==> src/rtl/sifh_frame_sequencer.sv <==
// Frame sequencer for the SiFH histogram builder: clear, coarse pass, peak latch,
// clear, fine pass, then hold the frame result until downstream accepts it.
module sifh_frame_sequencer #(
  parameter int unsigned DATA_NUM        = 2,
  parameter int unsigned PIXEL_NUM       = 4,
  parameter int unsigned ACQ_NUM         = 3,
  parameter int unsigned BIN_NUM_PER_HIS = 16,
  parameter int unsigned DRAIN_CYC       = 3,
  localparam int unsigned CLR_D = PIXEL_NUM * BIN_NUM_PER_HIS,
  localparam int unsigned PIX_W = (PIXEL_NUM > 1) ? $clog2(PIXEL_NUM) : 1,
  localparam int unsigned CLR_W = (CLR_D > 1) ? $clog2(CLR_D) : 1
) (
  input  logic             clk,
  input  logic             res,
  input  logic             start,
  input  logic             abort,
  input  logic             in_valid,
  output logic             in_ready,
  output logic             wr_en,
  output logic [PIX_W-1:0] pix_idx,
  output logic             pass_fine,
  output logic             clr_en,
  output logic [CLR_W-1:0] clr_addr,
  output logic             pk_latch,
  output logic             res_valid,
  input  logic             res_ready,
  output logic             busy,
  output logic [15:0]      frame_cnt
);

  localparam int unsigned IN_W  = (DATA_NUM > 1) ? $clog2(DATA_NUM) : 1;
  localparam int unsigned ACQ_W = (ACQ_NUM > 1) ? $clog2(ACQ_NUM) : 1;
  localparam int unsigned DRN_W = (DRAIN_CYC > 1) ? $clog2(DRAIN_CYC) : 1;

  typedef enum logic [2:0] {
    S_IDLE, S_CLEAR, S_ACQ, S_DRAIN, S_LATCH, S_DONE
  } state_t;

  state_t state_q, state_d;
  logic [IN_W-1:0]  in_cnt_q, in_cnt_d;
  logic [PIX_W-1:0] pix_q, pix_d;
  logic [ACQ_W-1:0] acq_q, acq_d;
  logic [DRN_W-1:0] drn_q, drn_d;
  logic [CLR_W-1:0] clr_addr_q, clr_addr_d;
  logic [15:0]      frame_cnt_q, frame_cnt_d;
  logic in_ready_q, in_ready_d;
  logic pass_fine_q, pass_fine_d;
  logic clr_en_q, clr_en_d;
  logic pk_latch_q, pk_latch_d;
  logic res_valid_q, res_valid_d;
  logic busy_q, busy_d;
  logic wr_en_c;

  // A write happens whenever the registered ready meets a live sample.
  assign wr_en_c = in_valid & in_ready_q;

  // Next-state and registered-output logic.
  always_comb begin
    state_d     = state_q;
    in_cnt_d    = in_cnt_q;
    pix_d       = pix_q;
    acq_d       = acq_q;
    drn_d       = drn_q;
    clr_addr_d  = clr_addr_q;
    frame_cnt_d = frame_cnt_q;
    pass_fine_d = pass_fine_q;
    in_ready_d  = 1'b0;
    clr_en_d    = 1'b0;
    pk_latch_d  = 1'b0;
    res_valid_d = 1'b0;

    case (state_q)
      S_IDLE: begin
        if (start) begin
          state_d     = S_CLEAR;
          clr_en_d    = 1'b1;
          clr_addr_d  = '0;
          pass_fine_d = 1'b0;
        end
      end
      S_CLEAR: begin
        if (clr_addr_q == CLR_W'(CLR_D - 1)) begin
          state_d    = S_ACQ;
          in_ready_d = 1'b1;
          clr_addr_d = '0;
        end else begin
          clr_en_d   = 1'b1;
          clr_addr_d = clr_addr_q + CLR_W'(1);
        end
      end
      S_ACQ: begin
        in_ready_d = 1'b1;
        if (wr_en_c) begin
          if (in_cnt_q == IN_W'(DATA_NUM - 1)) begin
            in_cnt_d = '0;
            if (pix_q == PIX_W'(PIXEL_NUM - 1)) begin
              pix_d = '0;
              if (acq_q == ACQ_W'(ACQ_NUM - 1)) begin
                acq_d      = '0;
                drn_d      = '0;
                in_ready_d = 1'b0;
                state_d    = S_DRAIN;
              end else begin
                acq_d = acq_q + ACQ_W'(1);
              end
            end else begin
              pix_d = pix_q + PIX_W'(1);
            end
          end else begin
            in_cnt_d = in_cnt_q + IN_W'(1);
          end
        end
      end
      S_DRAIN: begin
        if (drn_q == DRN_W'(DRAIN_CYC - 1)) begin
          drn_d = '0;
          if (pass_fine_q) begin
            state_d     = S_DONE;
            res_valid_d = 1'b1;
          end else begin
            state_d    = S_LATCH;
            pk_latch_d = 1'b1;
          end
        end else begin
          drn_d = drn_q + DRN_W'(1);
        end
      end
      S_LATCH: begin
        pass_fine_d = 1'b1;
        in_cnt_d    = '0;
        pix_d       = '0;
        acq_d       = '0;
        drn_d       = '0;
        clr_addr_d  = '0;
        clr_en_d    = 1'b1;
        state_d     = S_CLEAR;
      end
      S_DONE: begin
        if (res_ready) begin
          frame_cnt_d = frame_cnt_q + 16'd1;
          pass_fine_d = 1'b0;
          state_d     = S_IDLE;
        end else begin
          res_valid_d = 1'b1;
        end
      end
      default: state_d = S_IDLE;
    endcase

    if (abort) begin
      state_d     = S_IDLE;
      in_cnt_d    = '0;
      pix_d       = '0;
      acq_d       = '0;
      drn_d       = '0;
      clr_addr_d  = '0;
      frame_cnt_d = frame_cnt_q;
      pass_fine_d = 1'b0;
      in_ready_d  = 1'b0;
      clr_en_d    = 1'b0;
      pk_latch_d  = 1'b0;
      res_valid_d = 1'b0;
    end

    busy_d = (state_d != S_IDLE);
  end

  // State and output registers with synchronous reset.
  always_ff @(posedge clk) begin
    if (res) begin
      state_q     <= S_IDLE;
      in_cnt_q    <= '0;
      pix_q       <= '0;
      acq_q       <= '0;
      drn_q       <= '0;
      clr_addr_q  <= '0;
      frame_cnt_q <= '0;
      in_ready_q  <= 1'b0;
      pass_fine_q <= 1'b0;
      clr_en_q    <= 1'b0;
      pk_latch_q  <= 1'b0;
      res_valid_q <= 1'b0;
      busy_q      <= 1'b0;
    end else begin
      state_q     <= state_d;
      in_cnt_q    <= in_cnt_d;
      pix_q       <= pix_d;
      acq_q       <= acq_d;
      drn_q       <= drn_d;
      clr_addr_q  <= clr_addr_d;
      frame_cnt_q <= frame_cnt_d;
      in_ready_q  <= in_ready_d;
      pass_fine_q <= pass_fine_d;
      clr_en_q    <= clr_en_d;
      pk_latch_q  <= pk_latch_d;
      res_valid_q <= res_valid_d;
      busy_q      <= busy_d;
    end
  end

  assign in_ready  = in_ready_q;
  assign wr_en     = wr_en_c;
  assign pix_idx   = pix_q;
  assign pass_fine = pass_fine_q;
  assign clr_en    = clr_en_q;
  assign clr_addr  = clr_addr_q;
  assign pk_latch  = pk_latch_q;
  assign res_valid = res_valid_q;
  assign busy      = busy_q;
  assign frame_cnt = frame_cnt_q;

endmodule
==> config.mk <==
export PLATFORM = ihp-sg13g2
export DESIGN_NAME = sifh_frame_sequencer
export DESIGN_NICKNAME = d
export VERILOG_FILES = /design/src/rtl/sifh_frame_sequencer.sv
export SDC_FILE = /design/constraint.sdc
export NUM_CORES = 1
export LEC_CHECK = 0
export BUFFER_PORTS_ARGS = -buffer_cell sg13g2_buf_2
export CAP_MARGIN = 20
export CORE_ASPECT_RATIO = 1.4
export CORE_MARGIN = 22
export CORE_UTILIZATION = 40
export CTS_BUF_LIST = sg13g2_buf_8 sg13g2_buf_16
export DETAILED_ROUTE_END_ITERATION = 8
export PLACE_DENSITY = 0.7
export SYNTH_ARGS = -nofsm -noshare
export SYNTH_HDL_FRONTEND = slang
export SYNTH_SLANG_ARGS = --single-unit
==> constraint.sdc <==
create_clock -name clk -period 2.3 [get_ports clk]
set_input_delay 0.115 -clock clk [delete_from_list [all_inputs] [get_ports clk]]
set_output_delay 0.115 -clock clk [all_outputs]
set_load 0.01 [all_outputs]
==> reports/qor.txt, run 1 <==
Gates resized, CTS repair = 0
Row count = 29
Least-Margin Pin Slew = 0.285 ns
Number of CTS-inserted buffers = 9
Drt wl/cell = 20.1 um
Post-synthesis sequential area ratio = 0.516
Worst skew pair latency = 0.17 ns
Tap Count = 0
WP buf/inv = 1
Peak VDD IR = 1970 uV
Reg2reg start = state_q[0]
Largest net degree at the start of global routing = 9
Share of cells above drive strength 1 = 0.161
CP arrival = 1.32 ns
Hold slack = 0.107 ns
Filler cells = 546
Via density per instance = 5.37
Area leader, netlist = dfrbpq_1
Min-delay src = res
DRT antenna net count = 0
I/O Buffers = 36
TNS Setup = 0 ns
Final Skew = 0.00368 ns
Setup crit start kind = flop
Clock slew at reported path FFs = 0.03 ns
Largest delay share family, worst path = simple AND/OR/NAND/NOR gates
Top cell type's share of synthesized area = 0.516
First-pass GRT wire length = 9420 um
RSZ-0062 raised after global routing = false
Synthesis-stage register bit count = 38
Endpoint, Worst Hold = frame_cnt[3]
Fin nets = 305
CTS sink count = 38
Area grow syn2layout = 21.3%
Avg Cell Area, Syn = 16.8 sq um
Reg2Reg Setup Slack = 1.03 ns
CP required = 2.34 ns
Dpl ws = 1.03 ns
Final setup fails = 0
Initial antenna violation count = 0
Critical Path End Type = flop
Critical-path cell list = nand2_2 -> nor4_2 -> buf_1 -> nand4_1 -> xor2_1 -> nor2_1
Number of global-route vias before repair = 1580
R2R depth = 6
Syn Inst Count = 215
Die H = 156 um
Final hold vios = 0
Worst Path Class, Setup = reg2reg
Post-route clock period utilization = 0.553
Slew headroom = 0.886
Die area = 0.0194 sq mm
Pre-antenna DRT Iters = 4
Hold Crit Class = in2reg
Initial Utilization = 0.413
Power Density = 318 mW/mm^2
CTS root buffer = buf_8
Slew Limit Fails = 0
Gpl congestion = 0.512
Synthesized cell area = 0.00361 sq mm
Maxcap violations = 0
Total number of vias = 1607
Drt drc = 0
Hold Path Stages = 2
Fmax = 786 MHz
CTS max path bufs = 2
I/O pin cnt = 37
Gr ovfl total = 0
Top post-synthesis cells by area = dfrbpq_1, nor2_1, xor2_1
Post-CTS Hold Buffers = 0
Die Width = 124 um
Htree depth = 3
YS warnings = 1
Hpwl dp = 4830 um
Distinct cells, synth = 30
Most frequent cells in the layout = dfrbpq_1, tiehi, buf_2
Global router's overall resource usage = 0.0451
Core ar. = 0.00873 sq mm
Outcome = complete, no violations
Antenna diodes = 0
Final setup margin = 1.03 ns
Max stage delay on crit path = 0.26 ns
CTS tree = done
Pins over their fanout limit = 0
Reg-to-reg endpoint = frame_cnt[9]
Iter 0 DRT Violations = 58
Max FO, Critical Path = 8
Post-CTS Setup Bufs = 0
Tmin final = 1.27 ns
Leakage power = 284 nW
Worst-path cell with the longest stage delay = dfrbpq_1
Post-Route WL = 6010 um
where the power goes:
part	switching [W]	total [W]	internal, W
combinational	0.0000238	0.0000337	0.00000983
clock	0.000169	0.000459	0.000289
sequential	0.00000167	0.000900	0.000899
total	0.000195	0.00139	0.00120
registers in the layout, indices dropped and copies added (netlist names), 2 cells and up:
| signal | cells |
|---|---|
| state_q | 3 |
| pix_idx | 2 |
| drn_q | 2 |
| frame_cnt | 16 |
| clr_addr | 6 |
| acq_q | 2 |
how the worst max path moves through the flow:
stage | startpoint | end | cells after the start
finish | state_q[0] | frame_cnt[9] | 6
global placement | state_q[1] | frame_cnt[7] | 6
detailed placement | state_q[0] | frame_cnt[9] | 6
global route | state_q[0] | frame_cnt[9] | 6
floorplan | frame_cnt[3] | frame_cnt[15] | 6
CTS | state_q[0] | frame_cnt[9] | 6
final cells by class:
type	count	area (sq um)	share of cell area
flip-flops and latches	38	1860	0.426
multi-input cells	156	1560	0.356
repair buffers	47	406	0.0929
tie cells	38	276	0.0630
clock buffers	9	212	0.0485
inverters	9	49.0	0.0112
clock inverters	2	10.9	0.00249
stage by stage:
step           total power [W]  instances  utilization  cell area [sq um]
6_report               0.00139        299        0.501               4370
5_1_grt                0.00144        299        0.501               4370
4_1_cts                0.00141        299        0.501               4370
3_5_place_dp          0.000941        288        0.475               4150
3_3_place_gp          0.000941        288        0.475               4150
2_1_floorplan         0.000931        252            -               3870
worst register-to-register path, stage by stage (launching register included):
cell      delay, ns
dfrbpq_1       0.26
nand2_2        0.10
nor4_2         0.24
buf_1          0.21
nand4_1        0.16
xor2_1         0.12
nor2_1         0.06
logic make-up (layout without fill, tap and decap cells):
family	count (synthesis)	count (layout)	share of synthesized area
xor gates and xnor gates	17	17	0.0684
other	1	38	0.00201
DFF	38	38	0.516
AOI/OAI and AO/OA	29	29	0.0805
and+or+nand+nor	110	110	0.283
buffers and inverters	20	67	0.0493
metal layers:
metal | wire length, um | part of all wire | vias to the layer above | GRT usage
Metal1 | - | - | 901 | -
Metal2 | 3290 | 0.55 | 677 | 0.119
Metal3 | 2560 | 0.43 | 29 | 0.0683
Metal4 | 161 | 0.027 | 0 | 0
Metal5 | 0 | 0 | - | 0
synth_stat cells, drive strengths merged:
library cell and n:
dfrbpq 38, nor2 26, nand3 14, a21oi 13
xor2 13, nand2 12, nor3 12, buf 11
inv 9, nand2b 9, nand4 8, o21ai 8
or2 5, a22oi 4, and2 4, nand3b 4
nor2b 4, xnor2 4, a221oi 3, and3 3
nor4 3, or3 3, and4 2, a21o 1
or4 1, tiehi 1
Power figures use the tool's default switching activity.
==> run 2: changes to the inputs <==
clock period = 1.3 ns   (was 2.3 ns; I/O delays follow)
==> reports/qor.txt, run 2 (synthesis results as in run 1) <==
Outcome = complete, no violations (unchanged)
CTS tree = done (unchanged)
Core ar. = 0.00873 sq mm (unchanged)
DP Cell Count = 298 (was 288)
Max stage delay on crit path = 0.22 ns (was 0.26 ns)
Critical-path cell list = buf_1 -> nor2b_1 -> a21oi_1 -> nor3_1 -> nand4_1 -> a21oi_1 (was nand2_2 -> nor4_2 -> buf_1 -> nand4_1 -> xor2_1 -> nor2_1)
CP required = 1.34 ns (was 2.34 ns)
CTS sink count = 38 (unchanged)
Tot Pwr = 0.00248 W (was 0.00139 W)
Number of global-route vias before repair = 1620 (was 1580)
Routed wl Metal4 = 75 um (was 161 um)
Final hold vios = 0 (unchanged)
Slew headroom = 0.890 (was 0.886)
Hold Crit Class = in2reg (unchanged)
R2R depth = 6 (unchanged)
Share of cells above drive strength 1 = 0.155 (was 0.161)
Largest net degree at the start of global routing = 9 (unchanged)
CTS max path bufs = 2 (unchanged)
TNS Setup = 0 ns (unchanged)
Least-Margin Pin Slew = 0.277 ns (was 0.285 ns)
Max FO, Critical Path = 7 (was 8)
Min-delay src = res (unchanged)
Non-filler cells, final = 309 (was 299)
I/O Buffers = 36 (unchanged)
Gpl congestion = 0.512 (about the same)
CTS root buffer = buf_8 (unchanged)
Worst skew pair latency = 0.17 ns (about the same)
Reg2Reg Setup Slack = 0.10 ns (was 1.03 ns)
Hpwl dp = 5120 um (was 4830 um)
Metal3 wire length = 2560 um (unchanged)
Crit path top cell by count = a21oi_1
Fin nets = 315 (was 305)
Global router's overall resource usage = 0.0504 (was 0.0451)
Reg-to-reg endpoint = acq_q[0] (was frame_cnt[9])
FF/Latch Area = 0.00186 sq mm (unchanged)
Initial Utilization = 0.413 (unchanged)
Gr ovfl total = 0 (unchanged)
Drt drc = 0 (unchanged)
I/O pin cnt = 37 (unchanged)
Most frequent cells in the layout = dfrbpq_1, tiehi, buf_2 (unchanged)
DRT antenna net count = 0 (unchanged)
Endpoint, Worst Hold = frame_cnt[1] (was frame_cnt[3])
Die Width = 124 um (unchanged)
Tap Count = 0 (unchanged)
Critical Path End Type = flop (unchanged)
Power Density = 557 mW/mm^2 (was 318 mW/mm^2)
Slew Limit Fails = 0 (unchanged)
Htree depth = 3 (unchanged)
Final Skew = 0.00381 ns (was 0.00368 ns)
Tmin final = 1.20 ns (was 1.27 ns)
Filler cells = 512 (was 546)
Setup crit start kind = flop (unchanged)
Fmax = 836 MHz (was 786 MHz)
Final setup fails = 0 (unchanged)
Maxcap violations = 0 (unchanged)
Total number of vias = 1667 (was 1607)
Post-CTS Hold Buffers = 0 (unchanged)
RSZ-0062 raised after global routing = false (unchanged)
Worst Path Class, Setup = reg2reg (unchanged)
Antenna diodes = 0 (unchanged)
Multi-input combinational cell area = 0.00156 sq mm (unchanged)
Die H = 156 um (unchanged)
First-pass GRT wire length = 10400 um (was 9420 um)
Leakage power = 285 nW (was 284 nW)
Iter 0 DRT Violations = 97 (was 58)
Initial antenna violation count = 0 (unchanged)
Post-Route WL = 6520 um (was 6010 um)
Reg2reg start = state_q[1] (was state_q[0])
Row count = 29 (unchanged)
Max reg flops = 16 (unchanged)
Pins over their fanout limit = 0 (unchanged)
Gates resized, CTS repair = 0 (unchanged)
Number of CTS-inserted buffers = 9 (unchanged)
Hold Path Stages = 2 (unchanged)
Post-route clock period utilization = 0.920 (was 0.553)
Post-CTS Setup Bufs = 0 (unchanged)
Pre-antenna DRT Iters = 4 (unchanged)
WL Metal2 = 3880 um (was 3290 um)
Clock slew at reported path FFs = 0.03 ns (about the same)
Drt wl/cell = 21.1 um (was 20.1 um)
Area grow syn2layout = 23.4% (was 21.3%)
Die area = 0.0194 sq mm (unchanged)
Worst-path cell with the longest stage delay = nor3_1 (was dfrbpq_1)
CP arrival = 1.24 ns (was 1.32 ns)
Peak VDD IR = 6780 uV (was 1970 uV)
Via density per instance = 5.39 (was 5.37)
-- run 2: cell types whose count changed in the layout (fill, tap and decap cells not counted) --
cell   delta
buf_1    +10
-- run 2: metrics by stage --
step / instance area (sq um) / worst slack (ns) / util / hold slack (ns)
after floorplan: 3870 / 0.220 / - / 0.201
after global placement: 4220 / 0.149 / 0.484 / 0.241
after detailed placement: 4220 / 0.126 / 0.484 / 0.247
after CTS: 4450 / 0.114 / 0.509 / 0.0582
after global routing: 4450 / 0.00465 / 0.509 / 0.0673
final: 4450 / 0.104 / 0.509 / 0.0625
-- run 2: area by class of cell --
| cell class | count | area share |
|---|---|---|
| Timing Repair Buffer | 57 | 0.108 |
| Tie cell | 38 | 0.0620 |
| Clock inverter | 2 | 0.00245 |
| Inverter | 9 | 0.0110 |
| Multi-Input combinational cell | 156 | 0.350 |
| Clock buffer | 9 | 0.0477 |
| Sequential cell | 38 | 0.419 |
-- run 2: where the power goes --
| part | internal [W] | switching (W) | total [W] |
|---|---|---|---|
| sequential | 0.00159 | 0.00000151 | 0.00159 |
| clock | 0.000512 | 0.000310 | 0.000822 |
| combinational | 0.0000183 | 0.0000453 | 0.0000636 |
| total | 0.00212 | 0.000356 | 0.00248 |
-- run 2: how the worst max path moves through the flow --
stage / slack [ns] / cells after the start / to / startpoint
6_report: 0.10 / 6 / acq_q[0] / state_q[1]
3_5_place_dp: 0.13 / 7 / frame_cnt[10] / state_q[1]
5_1_grt: 0.005 / 7 / clr_addr[4] / state_q[2]
2_1_floorplan: 0.22 / 6 / frame_cnt[15] / frame_cnt[3]
4_1_cts: 0.11 / 7 / frame_cnt[10] / state_q[1]
3_3_place_gp: 0.15 / 7 / frame_cnt[10] / state_q[1]
-- run 2: worst max-delay path: cells and delay by family, from the launching register on --
kind	cells	cell delay, ns
and+or+nand+nor	3	0.53
AOI/OAI and AO/OA	2	0.19
DFF	1	0.18
buffers and inverters	1	0.15
-- run 2: metal layers --
layer | up-vias | GRT usage | share of wire
Metal5 | - | 0 | 0
Metal4 | 0 | 0 | 0.011
Metal3 | 16 | 0.0686 | 0.39
Metal2 | 727 | 0.143 | 0.60
Metal1 | 924 | - | -
==> run 3: changes to the inputs <==
--- a/config.mk
+++ b/config.mk
@@ -10,8 +10,8 @@
 export CORE_ASPECT_RATIO = 1.4
 export CORE_MARGIN = 22
-export CORE_UTILIZATION = 40
+export CORE_UTILIZATION = 45
 export CTS_BUF_LIST = sg13g2_buf_8 sg13g2_buf_16
 export DETAILED_ROUTE_END_ITERATION = 8
-export PLACE_DENSITY = 0.7
+export PLACE_DENSITY = 0.76
 export SYNTH_ARGS = -nofsm -noshare
 export SYNTH_HDL_FRONTEND = slang
==> constraint.sdc (replaced) <==
create_clock -name clk -period 1.3 [get_ports clk]
set_input_delay 0.13 -clock clk [delete_from_list [all_inputs] [get_ports clk]]
set_output_delay 0.13 -clock clk [all_outputs]
set_load 0.01 [all_outputs]
==> reports/qor.txt, run 3 (synthesis results as in run 1) <==
Outcome = complete, no violations (unchanged)
Seq pwr share = 0.645 (was 0.643)
Peak VDD IR = 4570 uV (was 6780 uV)
TNS Setup = 0 ns (unchanged)
Fmax = 831 MHz (was 836 MHz)
I/O Buffers = 36 (unchanged)
Switching power total = 0.000347 W (was 0.000356 W)
First-pass GRT wire length = 9710 um (was 10400 um)
Crit path top cell by count = a21oi_1 (unchanged)
RSZ-0062 raised after global routing = false (unchanged)
Initial antenna violation count = 0 (unchanged)
Net Sw Frac = 0.141 (was 0.144)
Comb power frac = 0.025 (was 0.026)
Reg2reg start = state_q[1] (unchanged)
Tmin final = 1.20 ns (about the same)
Area grow syn2layout = 22.6% (was 23.4%)
CTS root buffer = buf_8 (unchanged)
Dpl ws = 0.123 ns (was 0.126 ns)
Antenna diodes = 0 (unchanged)
Critical-path cell list = buf_1 -> nor2b_1 -> a21oi_1 -> nor3_1 -> nand4_1 -> a21oi_1 (unchanged)
Global router's overall resource usage = 0.0507 (was 0.0504)
Hold Path Stages = 2 (unchanged)
Post-CTS Setup Bufs = 0 (unchanged)
Post-route cell area = 0.00442 sq mm (was 0.00445 sq mm)
DRT antenna net count = 0 (unchanged)
Maxcap violations = 0 (unchanged)
Die Width = 120 um (was 124 um)
Most frequent cells in the layout = dfrbpq_1, tiehi, buf_2 (unchanged)
Hpwl dp = 4890 um (was 5120 um)
Final setup margin = 0.0967 ns (was 0.104 ns)
Hold slack = 0.134 ns (was 0.0625 ns)
WL Metal2 = 3410 um (was 3880 um)
Routed wl Metal4 = 147 um (was 75 um)
Gpl congestion = 0.500 (was 0.512)
Reg-to-reg endpoint = acq_q[1] (was acq_q[0])
Drt wl/cell = 20.4 um (was 21.1 um)
Largest net degree at the start of global routing = 9 (unchanged)
Tap Count = 0 (unchanged)
Setup crit start kind = flop (unchanged)
Gr ovfl total = 0 (unchanged)
Total number of vias = 1685 (was 1667)
Max reg flops = 16 (unchanged)
Worst-path cell with the longest stage delay = nor3_1 (unchanged)
Number of global-route vias before repair = 1603 (was 1620)
Max FO, Critical Path = 5 (was 7)
Fin nets = 311 (was 315)
Number of CTS-inserted buffers = 9 (unchanged)
Endpoint, Worst Hold = frame_cnt[10] (was frame_cnt[1])
Tot Pwr = 0.00247 W (was 0.00248 W)
Htree depth = 3 (unchanged)
Int Pwr = 0.00212 W (about the same)
Via density per instance = 5.52 (was 5.39)
Initial Utilization = 0.469 (was 0.413)
Worst Path Class, Setup = reg2reg (unchanged)
Power Density = 558 mW/mm^2 (was 557 mW/mm^2)
Metal3 wire length = 2660 um (was 2560 um)
Gates resized, CTS repair = 0 (unchanged)
Post-CTS Hold Buffers = 0 (unchanged)
CP arrival = 1.24 ns (about the same)
CP startpoint = state_q[1] (unchanged)
Iter 0 DRT Violations = 73 (was 97)
Clock slew at reported path FFs = 0.03 ns (about the same)
CTS tree = done (unchanged)
CTS max path bufs = 2 (unchanged)
Post-Route WL = 6220 um (was 6520 um)
Post-route clock period utilization = 0.926 (was 0.920)
Max stage delay on crit path = 0.22 ns (about the same)
CTS sink count = 38 (unchanged)
Least-Margin Pin Slew = 0.293 ns (was 0.277 ns)
I/O pin cnt = 37 (unchanged)
Worst skew pair latency = 0.17 ns (about the same)
Final setup fails = 0 (unchanged)
Drt drc = 0 (unchanged)
Min-delay src = res (unchanged)
Placed Area = 0.00420 sq mm (was 0.00422 sq mm)
Share of cells above drive strength 1 = 0.161 (was 0.155)
Pins over their fanout limit = 0 (unchanged)
Slew headroom = 0.883 (was 0.890)
Row count = 27 (was 29)
CP required = 1.34 ns (about the same)
Die area = 0.0179 sq mm (was 0.0194 sq mm)
Core ar. = 0.00769 sq mm (was 0.00873 sq mm)
Final hold vios = 0 (unchanged)
Reg2Reg Setup Slack = 0.1 ns (was 0.10 ns)
Share of power burned in the clock network = 0.330 (was 0.332)
Critical Path End Type = flop (unchanged)
Slew Limit Fails = 0 (unchanged)
Final Skew = 0.00435 ns (was 0.00381 ns)
Hold Crit Class = in2reg (unchanged)
Leakage power = 223 nW (was 285 nW)
Die H = 150 um (was 156 um)
Pre-antenna DRT Iters = 4 (unchanged)
R2R depth = 6 (unchanged)
==> run 3: cell count changes in the layout (fill, tap and decap cells not counted) <==
cell,change
buf_1,-5
buf_2,+1
==> run 3: how the worst max path moves through the flow <==
stage                                to  slack (ns)  cells after the start
after CTS                      acq_q[1]        0.10                      6
after global placement     frame_cnt[7]        0.16                      6
final                          acq_q[1]         0.1                      6
after floorplan           frame_cnt[15]        0.22                      6
after detailed placement       acq_q[1]        0.12                      6
after global routing       frame_cnt[7]     0.00006                      6
==> run 3: critical path: cells and delay by family, from the launching register on <==
kind	cells	cell delay, ns
AO/OA/AOI/OAI	2	0.22
buffers and inverters	1	0.13
flip-flops	1	0.21
AND/OR/NAND/NOR	3	0.52
==> run 3: layout make-up <==
type                            instances  area (sq um)
Clock buffer                            9           212
Multi-Input combinational cell        156          1560
Clock inverter                          2          10.9
Tie cell                               38           276
Inverter                                9          49.0
Timing Repair Buffer                   53           452
Sequential cell                        38          1860
Fill cell                             428          3270
==> run 3: power groups by stage <==
| stage | registers (W) | logic [W] | clock network [W] |
|---|---|---|---|
| after floorplan | 0.00161 | 0.0000426 | 0 |
| after global placement | 0.00160 | 0.0000602 | 0 |
| after detailed placement | 0.00160 | 0.0000607 | 0 |
| after CTS | 0.00159 | 0.0000608 | 0.000836 |
| after global routing | 0.00159 | 0.0000706 | 0.000887 |
| final | 0.00159 | 0.0000624 | 0.000814 |
==> run 3: routing by layer <==
metal   vias to the layer above  global-route usage  part of all wire
Metal1                      916                   -                 -
Metal2                      732               0.137              0.55
Metal3                       37              0.0739              0.43
Metal4                        0                   0             0.024
Metal5                        -                   0                 0
==> run 3: per-stage QoR <==
step	instances	util
floorplan	252	-
global placement	294	0.546
detailed placement	294	0.546
CTS	305	0.575
global route	305	0.575
finish	305	0.575
